$ cat config.mk
export PLATFORM = ihp-sg13g2
export DESIGN_NAME = uc_multiciclo
export DESIGN_NICKNAME = d
export VERILOG_FILES = /design/src/rtl/uc_pkg.sv /design/src/rtl/aluDeco.sv /design/src/rtl/uc_multiciclo.sv
export SDC_FILE = /design/constraint.sdc
export NUM_CORES = 1
export LEC_CHECK = 0
export BUFFER_PORTS_ARGS = -buffer_cell sg13g2_buf_2
export CORE_AREA = 35 35 98 101
export CTS_CLUSTER_SIZE = 8
export DETAILED_ROUTE_END_ITERATION = 12
export DIE_AREA = 0 0 133 136
export GPL_TIMING_DRIVEN = 1
export REMOVE_ABC_BUFFERS = 1
export SLEW_MARGIN = 5
export SYNTH_ARGS = -nofsm -noshare
export SYNTH_HDL_FRONTEND = slang
export SYNTH_SLANG_ARGS = --single-unit
$ cat constraint.sdc
create_clock -name clk -period 1.1 [get_ports clk]
set_input_delay 0 -clock clk [delete_from_list [all_inputs] [get_ports clk]]
set_output_delay 0 -clock clk [all_outputs]
set_load 0.02 [all_outputs]
$ cat src/rtl/uc_pkg.sv
// Shared definitions for the multicycle control unit: state encoding,
// opcode constants, ALU operation classes, ALU control codes and the
// mux-select encodings driven by the FSM.
package uc_pkg;

  // State encoding. The enum below is built on these codes so the state
  // register is typed while the numeric encoding stays in one place.
  localparam logic [3:0] ST_FETCH    = 4'd0;
  localparam logic [3:0] ST_DECODE   = 4'd1;
  localparam logic [3:0] ST_MEMADR   = 4'd2;
  localparam logic [3:0] ST_MEMREAD  = 4'd3;
  localparam logic [3:0] ST_MEMWB    = 4'd4;
  localparam logic [3:0] ST_MEMWRITE = 4'd5;
  localparam logic [3:0] ST_EXECR    = 4'd6;
  localparam logic [3:0] ST_EXECI    = 4'd7;
  localparam logic [3:0] ST_ALUWB    = 4'd8;
  localparam logic [3:0] ST_BEQ      = 4'd9;
  localparam logic [3:0] ST_JAL      = 4'd10;

  typedef enum logic [3:0] {
    S_FETCH    = ST_FETCH,
    S_DECODE   = ST_DECODE,
    S_MEMADR   = ST_MEMADR,
    S_MEMREAD  = ST_MEMREAD,
    S_MEMWB    = ST_MEMWB,
    S_MEMWRITE = ST_MEMWRITE,
    S_EXECR    = ST_EXECR,
    S_EXECI    = ST_EXECI,
    S_ALUWB    = ST_ALUWB,
    S_BEQ      = ST_BEQ,
    S_JAL      = ST_JAL
  } state_e;

  // Supported opcodes.
  localparam logic [6:0] OP_LW  = 7'b0000011;
  localparam logic [6:0] OP_SW  = 7'b0100011;
  localparam logic [6:0] OP_R   = 7'b0110011;
  localparam logic [6:0] OP_I   = 7'b0010011;
  localparam logic [6:0] OP_BEQ = 7'b1100011;
  localparam logic [6:0] OP_JAL = 7'b1101111;

  // ALU operation class requested by the FSM.
  localparam logic [1:0] ALUOP_ADD   = 2'b00;
  localparam logic [1:0] ALUOP_SUB   = 2'b01;
  localparam logic [1:0] ALUOP_FUNCT = 2'b10;

  // ALU control codes.
  localparam logic [2:0] ALU_ADD = 3'b000;
  localparam logic [2:0] ALU_SUB = 3'b001;
  localparam logic [2:0] ALU_AND = 3'b010;
  localparam logic [2:0] ALU_OR  = 3'b011;
  localparam logic [2:0] ALU_SLT = 3'b101;

  // Result mux.
  localparam logic [1:0] RES_ALUOUT = 2'b00;
  localparam logic [1:0] RES_DATA   = 2'b01;
  localparam logic [1:0] RES_ALU    = 2'b10;

  // ALU operand A mux.
  localparam logic [1:0] SRCA_PC    = 2'b00;
  localparam logic [1:0] SRCA_OLDPC = 2'b01;
  localparam logic [1:0] SRCA_REG   = 2'b10;

  // ALU operand B mux.
  localparam logic [1:0] SRCB_REG  = 2'b00;
  localparam logic [1:0] SRCB_IMM  = 2'b01;
  localparam logic [1:0] SRCB_FOUR = 2'b10;

  // Immediate format.
  localparam logic [1:0] IMM_I = 2'b00;
  localparam logic [1:0] IMM_S = 2'b01;
  localparam logic [1:0] IMM_B = 2'b10;
  localparam logic [1:0] IMM_J = 2'b11;

  // Immediate format depends only on the opcode, independent of state.
  function automatic logic [1:0] imm_src_of(input logic [6:0] op);
    case (op)
      OP_SW:   return IMM_S;
      OP_BEQ:  return IMM_B;
      OP_JAL:  return IMM_J;
      default: return IMM_I;
    endcase
  endfunction

endpackage

$ cat src/rtl/aluDeco.sv
// ALU decoder: turns the FSM's ALU operation class plus the instruction
// funct fields into a 3-bit ALU control code.
//   alu_op      in  2  operation class (add / sub / by funct)
//   funct3      in  3  instruction funct3
//   op5         in  1  opcode bit 5 (distinguishes R-type from I-type)
//   funct7b5    in  1  funct7 bit 5
//   alu_control out 3  ALU control code
module aluDeco
  import uc_pkg::*;
(
  input  logic [1:0] alu_op,
  input  logic [2:0] funct3,
  input  logic       op5,
  input  logic       funct7b5,
  output logic [2:0] alu_control
);

  // NOTE: every variable written in a combinational block gets a default
  // first, so no path leaves it unassigned and no latch is inferred.
  always_comb begin
    alu_control = ALU_ADD;
    case (alu_op)
      ALUOP_ADD: alu_control = ALU_ADD;
      ALUOP_SUB: alu_control = ALU_SUB;
      ALUOP_FUNCT: begin
        case (funct3)
          // Only R-type (op5=1) can request subtract; addi ignores funct7.
          3'b000:  alu_control = (op5 && funct7b5) ? ALU_SUB : ALU_ADD;
          3'b010:  alu_control = ALU_SLT;
          3'b110:  alu_control = ALU_OR;
          3'b111:  alu_control = ALU_AND;
          default: alu_control = ALU_ADD;
        endcase
      end
      default: alu_control = ALU_ADD;
    endcase
  end

endmodule

$ cat src/rtl/uc_multiciclo.sv
// Multicycle control unit: a single registered state plus a combinational
// output/next-state block that sequences fetch, decode and the per-class
// execute steps of a small RISC-V subset (lw, sw, R-type, I-type ALU,
// beq, jal).
//   clk, reset   in   clock; synchronous active-high reset
//   op, f3, f7   in   instruction fields (opcode, funct3, funct7 bit 5)
//   zero         in   ALU zero flag
//   memReady     in   memory access completes this cycle
//   pcWrite      out  PC load enable (pcUpdate or taken branch)
//   adrSrc       out  memory address select
//   memWrite     out  data memory write strobe
//   irWrite      out  instruction register / oldPC load enable
//   resSrc       out  result mux select
//   aluSrcA/B    out  ALU operand selects
//   ALUcontrol   out  ALU operation code
//   immSrc       out  immediate format
//   regWrite     out  register file write enable
//   illegal      out  one-cycle pulse on an unsupported opcode
module uc_multiciclo
  import uc_pkg::*;
#(
  // 1: memory states wait for memReady. 0: memory always treated as ready.
  parameter int unsigned MEM_WAIT = 1
) (
  input  logic       clk,
  input  logic       reset,
  input  logic [6:0] op,
  input  logic [2:0] f3,
  input  logic       f7,
  input  logic       zero,
  input  logic       memReady,
  output logic       pcWrite,
  output logic       adrSrc,
  output logic       memWrite,
  output logic       irWrite,
  output logic [1:0] resSrc,
  output logic [1:0] aluSrcA,
  output logic [1:0] aluSrcB,
  output logic [2:0] ALUcontrol,
  output logic [1:0] immSrc,
  output logic       regWrite,
  output logic       illegal
);

  state_e     state;
  state_e     next_state;
  logic       ready;
  logic       pc_update;
  logic       branch;
  logic       mem_write_raw;
  logic       reg_write_raw;
  logic       ir_write_raw;
  logic       illegal_raw;
  logic [1:0] alu_op;

  assign ready = (MEM_WAIT == 0) ? 1'b1 : memReady;

  // NOTE: sequential state uses non-blocking assignment so every flop
  // samples the values from before the edge.
  always_ff @(posedge clk) begin
    if (reset) state <= S_FETCH;
    else       state <= next_state;
  end

  always_comb begin
    next_state    = S_FETCH;
    pc_update     = 1'b0;
    branch        = 1'b0;
    mem_write_raw = 1'b0;
    reg_write_raw = 1'b0;
    ir_write_raw  = 1'b0;
    illegal_raw   = 1'b0;
    adrSrc        = 1'b0;
    resSrc        = RES_ALUOUT;
    aluSrcA       = SRCA_PC;
    aluSrcB       = SRCB_REG;
    alu_op        = ALUOP_ADD;

    case (state)
      S_FETCH: begin
        adrSrc  = 1'b0;
        aluSrcA = SRCA_PC;
        aluSrcB = SRCB_FOUR;
        alu_op  = ALUOP_ADD;
        resSrc  = RES_ALU;
        // Capture the instruction and advance PC only once it has arrived.
        if (ready) begin
          ir_write_raw = 1'b1;
          pc_update    = 1'b1;
          next_state   = S_DECODE;
        end else begin
          next_state   = S_FETCH;
        end
      end

      S_DECODE: begin
        // Precompute the branch target while the opcode is decoded.
        aluSrcA = SRCA_OLDPC;
        aluSrcB = SRCB_IMM;
        alu_op  = ALUOP_ADD;
        case (op)
          OP_LW, OP_SW: next_state = S_MEMADR;
          OP_R:         next_state = S_EXECR;
          OP_I:         next_state = S_EXECI;
          OP_BEQ:       next_state = S_BEQ;
          OP_JAL:       next_state = S_JAL;
          default: begin
            next_state  = S_FETCH;
            illegal_raw = 1'b1;
          end
        endcase
      end

      S_MEMADR: begin
        aluSrcA    = SRCA_REG;
        aluSrcB    = SRCB_IMM;
        alu_op     = ALUOP_ADD;
        next_state = (op == OP_LW) ? S_MEMREAD : S_MEMWRITE;
      end

      S_MEMREAD: begin
        resSrc     = RES_ALUOUT;
        adrSrc     = 1'b1;
        next_state = ready ? S_MEMWB : S_MEMREAD;
      end

      S_MEMWB: begin
        resSrc        = RES_DATA;
        reg_write_raw = 1'b1;
        next_state    = S_FETCH;
      end

      S_MEMWRITE: begin
        resSrc        = RES_ALUOUT;
        adrSrc        = 1'b1;
        mem_write_raw = 1'b1;
        next_state    = ready ? S_FETCH : S_MEMWRITE;
      end

      S_EXECR: begin
        aluSrcA    = SRCA_REG;
        aluSrcB    = SRCB_REG;
        alu_op     = ALUOP_FUNCT;
        next_state = S_ALUWB;
      end

      S_EXECI: begin
        aluSrcA    = SRCA_REG;
        aluSrcB    = SRCB_IMM;
        alu_op     = ALUOP_FUNCT;
        next_state = S_ALUWB;
      end

      S_ALUWB: begin
        resSrc        = RES_ALUOUT;
        reg_write_raw = 1'b1;
        next_state    = S_FETCH;
      end

      S_BEQ: begin
        // PC loads the target held in ALUOut only when the compare is equal.
        aluSrcA    = SRCA_REG;
        aluSrcB    = SRCB_REG;
        alu_op     = ALUOP_SUB;
        resSrc     = RES_ALUOUT;
        branch     = 1'b1;
        next_state = S_FETCH;
      end

      S_JAL: begin
        // PC takes the jump target from ALUOut; ALU forms oldPC+4 for rd.
        aluSrcA    = SRCA_OLDPC;
        aluSrcB    = SRCB_FOUR;
        alu_op     = ALUOP_ADD;
        resSrc     = RES_ALUOUT;
        pc_update  = 1'b1;
        next_state = S_ALUWB;
      end

      default: next_state = S_FETCH;
    endcase
  end

  aluDeco u_alu_deco (
    .alu_op      (alu_op),
    .funct3      (f3),
    .op5         (op[5]),
    .funct7b5    (f7),
    .alu_control (ALUcontrol)
  );

  assign immSrc = imm_src_of(op);

  // Strobes are suppressed during reset even though the state register
  // only returns to FETCH at the next edge.
  assign pcWrite  = ~reset & (pc_update | (branch & zero));
  assign memWrite = ~reset & mem_write_raw;
  assign regWrite = ~reset & reg_write_raw;
  assign irWrite  = ~reset & ir_write_raw;
  assign illegal  = ~reset & illegal_raw;

endmodule

==> results of run 1 <==
## worst max-delay path, stage by stage, from the launching register on
cell      delay (ns)
dfrbpq_1        0.27
buf_1           0.15
inv_1           0.10
nor2_1          0.12
nor2b_1         0.13
buf_2           0.11
## Yosys cell counts
cell / count / area share
a21o_1: 1 / 0.011
a21oi_1: 10 / 0.080
a22oi_1: 2 / 0.019
and2_1: 4 / 0.032
and3_1: 2 / 0.023
buf_4: 1 / 0.013
buf_8: 3 / 0.063
dfrbpq_1: 4 / 0.17
inv_1: 6 / 0.029
mux2_1: 1 / 0.016
nand2_1: 8 / 0.051
nand2b_1: 2 / 0.016
nand2b_2: 1 / 0.013
nand3_1: 2 / 0.016
nand3b_1: 1 / 0.011
nand4_1: 2 / 0.019
nor2_1: 13 / 0.084
nor2b_1: 6 / 0.048
nor2b_2: 3 / 0.034
nor3_1: 5 / 0.040
nor3_2: 1 / 0.014
nor4_1: 3 / 0.029
o21ai_1: 10 / 0.080
or2_1: 2 / 0.016
or3_1: 2 / 0.023
or4_1: 1 / 0.013
tiehi: 1 / 0.0064
xor2_1: 2 / 0.026
## power by group
part	internal (W)	switching, W	total [W]
logic	0.0000427	0.0000574	0.000100
clock network	0.0000531	0.0000336	0.0000868
registers	0.000200	0.00000346	0.000203
total	0.000296	0.0000945	0.000390
## layout by cell type, fill, tap and decap left out, types with 3 or more instances in the layout
| cell | instances |
|---|---|
| nor2b_2 | 3 |
| a21oi_1 | 10 |
| nor2b_1 | 6 |
| nor2_1 | 12 |
| nor3_1 | 5 |
| nand2_1 | 8 |
| buf_1 | 4 |
| tiehi | 4 |
| o21ai_1 | 10 |
| nor4_1 | 3 |
| inv_1 | 6 |
| buf_2 | 36 |
| and2_1 | 4 |
| dfrbpq_1 | 4 |
## per-stage QoR
step	power [W]	setup WS [ns]	hold slack (ns)
4_1_cts	0.0003933	0.05040	0.01354
3_5_place_dp	0.0003058	0.1514	0.1583
3_3_place_gp	0.0003038	0.1841	0.1565
5_1_grt	0.0004115	0.01160	0.02092
6_report	0.0003902	0.09061	0.01546
2_1_floorplan	0.0002554	0.2614	0.05272
## final timing paths
path	start	slack [ns]	endpoint
setup / recovery	state[0]	0.09	adrSrc
hold / removal	reset	0.02	state[3]
setup reg to reg	state[1]	0.16	state[2]
hold reg to reg	state[1]	0.39	state[1]
## metal layers
metal,vias to the layer above,global-route usage,part of all wire
Metal1,417,-,-
Metal5,-,0,0
Metal4,0,0,0.011
Metal2,348,0.06668,0.54
Metal3,15,0.04143,0.44
## logic make-up after synthesis
logic type      after synthesis
compound gates               23
xor+xnor                      2
buf+inv                      10
flops                         4
mux                           1
other cells                   1
simple gates                 58
## layout make-up
| class | instances | area, um2 | area share |
|---|---|---|---|
| inverters | 6 | 32.66 | 0.02293 |
| tie cells | 4 | 29.03 | 0.02038 |
| multi-input cells | 84 | 811.0 | 0.5694 |
| clock buffers | 3 | 27.22 | 0.01911 |
| flip-flops and latches | 4 | 196.0 | 0.1376 |
| repair buffers | 37 | 328.4 | 0.2306 |
==> results_dict.tcl, run 1 <==
set metrics [dict create \
    final_area_um2 1424 \
    p_leak_nw 149.6 \
    crit_required_ns 1.10 \
    grt_pass1_wl_mm 5.191 \
    holdPathStages 2 \
    synthMuxAreaShare 0.01608 \
    drive_gt1_frac 0.3043 \
    largest-register "state" \
    reg_top3 "state: 4 flops" \
    io_pins 32 \
    synth-seq-cells 4 \
    via_per_inst 5.652 \
    ant_nets 0 \
    synth_cells 99 \
    diodes 0 \
    outcome "finished clean" \
    crit_type "reg -> out" \
    reg2reg_depth 5 \
    metal4_length_um 39 \
    power-per-cell-area_nw_per_um2 274.0 \
    hold_buffers 0 \
    gp_congestion 0.5219 \
    start_util 0.2968 \
    tapCellCount 0 \
    numPortBuffers 31 \
    nets 155 \
    relSlewSlack 0.9212 \
    num_vias 780 \
    drt-pass1-iter-count 4 \
    cts_buffer_depth 2 \
    row_count 16 \
    setup_viol 0 \
    die_area_um2 18090 \
    finClkSkew_ns 0.001224 \
    tns_ns 0 \
    report.final.slew_viol_count 0 \
    yosysWarnings 1 \
    largest_reg_flops 4 \
    cts.sinks 4 \
    synth_comb_area_leader "simple AND/OR/NAND/NOR gates" \
    arrival_ns 1.01 \
    tritoncts "built" \
    drv_fanout 0 \
    synthSimpleGateAreaFrac 0.4823 \
    die_y_um 136 \
    crit_path_start_kind "flip-flop" \
    grt_max_degree 9 \
    critPathMaxFanout 7 \
    dp_hpwl_mm 3.154 \
    synth_area_um2 1129 \
    syn_area_per_cell_um2 11.40 \
    cts_resized 0 \
    stdcell_count 138 \
    dp.cells 135 \
    period_minus_slack_ns 1.009 \
    core-area_um2 3803 \
    metal3_length_mm 1.581 \
    rsz0062_at_grt "false" \
    max_freq_mhz 990.7 \
    grt_pass1_vias 788 \
    h-tree-depth 1 \
    clk_latency_ns 0.13 \
    wl_metal2_mm 1.935 \
    synth_compound_area_frac 0.1913 \
    yosysSeqAreaShare 0.1736 \
    drtIter0Drc 32 \
    cts-root-buf "buf_2" \
    peakVddDrop_v 0.003018 \
    maxCapViolations 0 \
    critPathCaptureType "output pin" \
    fillers 281 \
    cts_buffers 3 \
    hold_path.class "in -> reg" \
    cts_setup_buffers 0 \
    gr-total-overflow 0 \
    tightestPinTransition_ns 0.1976 \
    clkTransAtPathRegs_ns 0.03 \
    wl_per_cell_um 25.77 \
    synth-xor-area-share 0.02573 \
    fin_util 0.3745 \
    finalCritPeriodShare 0.9176 \
    antenna_found_initial 0 \
    hold_viol_final 0 \
    die_w_um 133 \
    synth_cell_types 28 \
    wl_mm 3.556 \
    place_area_um2 1392 \
    route.detailed.drc 0 \
    grt_usage 0.02629 \
    layout-area-overhead-vs-synth_pct 26.21 \
]
No activity file was read; power rests on OpenSTA's default activity.
==> run 2: changes to the inputs <==
--- a/config.mk
+++ b/config.mk
@@ -11,6 +11,7 @@
 export DETAILED_ROUTE_END_ITERATION = 12
 export DIE_AREA = 0 0 133 136
 export GPL_TIMING_DRIVEN = 1
+export RECOVER_POWER = 100
 export REMOVE_ABC_BUFFERS = 1
 export SLEW_MARGIN = 5
 export SYNTH_ARGS = -nofsm -noshare
==> constraint.sdc (replaced) <==
create_clock -name clk -period 1.1 [get_ports clk]
set_input_delay 0 -clock clk [delete_from_list [all_inputs] [get_ports clk]]
set_output_delay 0 -clock clk [all_outputs]
set_load 0.05 [all_outputs]
==> run 2 against run 1 <==
- non-clock buffer count is 1 higher
- cell count rose by 0.72%
- critical path depth is 1 higher
- core utilization shrank 0.29 points
- via count is 2.9% higher
- global-route usage down 0.066 points
- die area stayed put
- flip-flop and latch count is the same
- combinational power is 16% higher
- routed wire length rose by 0.76%
- sequential power hardly changed
- register-to-register slack better by 0.02 ns
- largest power group unchanged
==> results_dict.tcl, run 2 (synthesis gave the netlist of run 1 again) <==
set metrics [dict create \
    outcome "finished clean" \
    drive_gt1_frac 0.2374 \
    multiInputGateArea_um2 807.4 \
    report.final.slew_viol_count 0 \
    tritoncts "built" \
    finalCritPeriodShare 0.9228 \
    maxCapViolations 0 \
    nets 156 \
    max_freq_mhz 985.2 \
    power-per-cell-area_nw_per_um2 290.0 \
    clkTransAtPathRegs_ns 0.03 \
    ant_nets 0 \
    gp_congestion 0.5447 \
    seqPwrFrac 0.496 \
    via_per_inst 5.777 \
    crit_path_start_kind "flip-flop" \
    finClkSkew_ns 0.005845 \
    h-tree-depth 1 \
    wl_per_cell_um 25.78 \
    reg_top3 "state: 4 flops" \
    drtIter0Drc 21 \
    grt_pass1_wl_mm 5.133 \
    grt_usage 0.02563 \
    cts_buffer_depth 2 \
    clk_latency_ns 0.14 \
    num_vias 803 \
    cts-root-buf "buf_2" \
    cp_slowest_cell "dfrbpq_1" \
    cts.sinks 4 \
    tapCellCount 0 \
    fillers 278 \
    peakVddDrop_v 0.001836 \
    numPortBuffers 31 \
    start_util 0.2968 \
    place_area_um2 1390 \
    critical_path.cell_chain "buf_1, nor2b_2, a21oi_1, nor2_1, or2_1, buf_2" \
    die_y_um 136 \
    wl_metal2_mm 1.887 \
    diodes 0 \
    die_w_um 133 \
    critPathMaxFanout 7 \
    seqCellArea_um2 196.0 \
    final_area_um2 1413 \
    p_sw_frac 0.2811 \
    period_minus_slack_ns 1.015 \
    wl_mm 3.583 \
    power.internal_w 0.0002945 \
    hold_path.class "in -> reg" \
    power.share.combinational 0.282 \
    grt_pass1_vias 767 \
    die_area_um2 18090 \
    dp_hpwl_mm 3.054 \
    setup_viol 0 \
    p_leak_nw 150.9 \
    antenna_found_initial 0 \
    hold_buffers 0 \
    power_w 0.0004098 \
    p_switching_w 0.0001152 \
    io_pins 32 \
    largest-register "state" \
    slowest_delay_ns 0.23 \
    grt_max_degree 9 \
    route.detailed.drc 0 \
    layout-area-overhead-vs-synth_pct 25.24 \
    cts_buffers 3 \
    gr-total-overflow 0 \
    crit_required_ns 1.10 \
    metal4_length_um 118 \
    hold_viol_final 0 \
    arrival_ns 1.02 \
    core-area_um2 3803 \
    rsz0062_at_grt "false" \
    drv_fanout 0 \
    row_count 16 \
    pwr-share-clk 0.222 \
    critPathCaptureType "output pin" \
    tightestPinTransition_ns 0.2349 \
    drt-pass1-iter-count 4 \
    relSlewSlack 0.9063 \
    metal3_length_mm 1.577 \
    crit_type "reg -> out" \
    most-common-layout-cells "28 x buf_2, 13 x nor2_1, 13 x buf_1, 10 x a21oi_1, 10 x o21ai_1" \
    layout_commonest_cell "buf_2" \
    largest_reg_flops 4 \
]
==> run 2: stage by stage <==
stage | setup TNS (ns) | util | std cells | hold slack, ns | setup WS (ns)
global route | 0 | 0.3717 | 139 | 0.01934 | 0.001674
finish | 0 | 0.3717 | 139 | 0.006501 | 0.08495
detailed placement | 0 | 0.3655 | 135 | 0.1520 | 0.1886
CTS | 0 | 0.3726 | 138 | 0.008129 | 0.06601
floorplan | -0.1355 | - | 98 | 0.05272 | -0.09336
global placement | 0 | 0.3655 | 135 | 0.1545 | 0.1874
==> run 2: per-layer routing <==
| layer | global-route usage | share of wire | up-vias |
|---|---|---|---|
| Metal1 | - | - | 418 |
| Metal2 | 0.06719 | 0.53 | 357 |
| Metal3 | 0.03869 | 0.44 | 28 |
| Metal4 | 0 | 0.033 | 0 |
| Metal5 | 0 | 0 | - |
==> run 2: repair_timing <==
| item | 4_1_cts | 5_1_grt |
|---|---|---|
| gates resized for setup | 0 | 0 |
| setup endpoints to repair | 0 | 1 |
| setup buffers | 0 | 1 |
==> run 2: layout make-up <==
type	count	area share
sequential	4	0.1386
inverter	6	0.02311
multi-input combinational	84	0.5712
tie	4	0.02054
timing repair buffer	38	0.2272
clock buffer	3	0.01926
==> run 2: final timing paths <==
| check | from | endpoint | slack (ns) | cells past startpoint |
|---|---|---|---|---|
| max | state[1] | pcWrite | 0.08 | 6 |
| min reg2reg | state[1] | state[1] | 0.40 | 2 |
| min | reset | state[3] | 0.007 | 2 |
| max reg2reg | state[1] | state[0] | 0.18 | 5 |
==> run 2: power by group through the flow <==
stage          Clock [W]  Combinational (W)  Sequential (W)
2_1_floorplan          0          0.0000681        0.000205
3_3_place_gp           0           0.000117        0.000205
3_5_place_dp           0           0.000118        0.000205
4_1_cts        0.0000920           0.000118        0.000203
5_1_grt        0.0000966           0.000126        0.000203
6_report       0.0000908           0.000116        0.000203
==> run 2: worst max-delay path, delay by kind of cell, from the launching register on <==
kind                   cells  cell delay, ns
AOI/OAI and AO/OA          1            0.09
buffers and inverters      2            0.29
DFF                        1            0.23
and+or+nand+nor            3            0.27
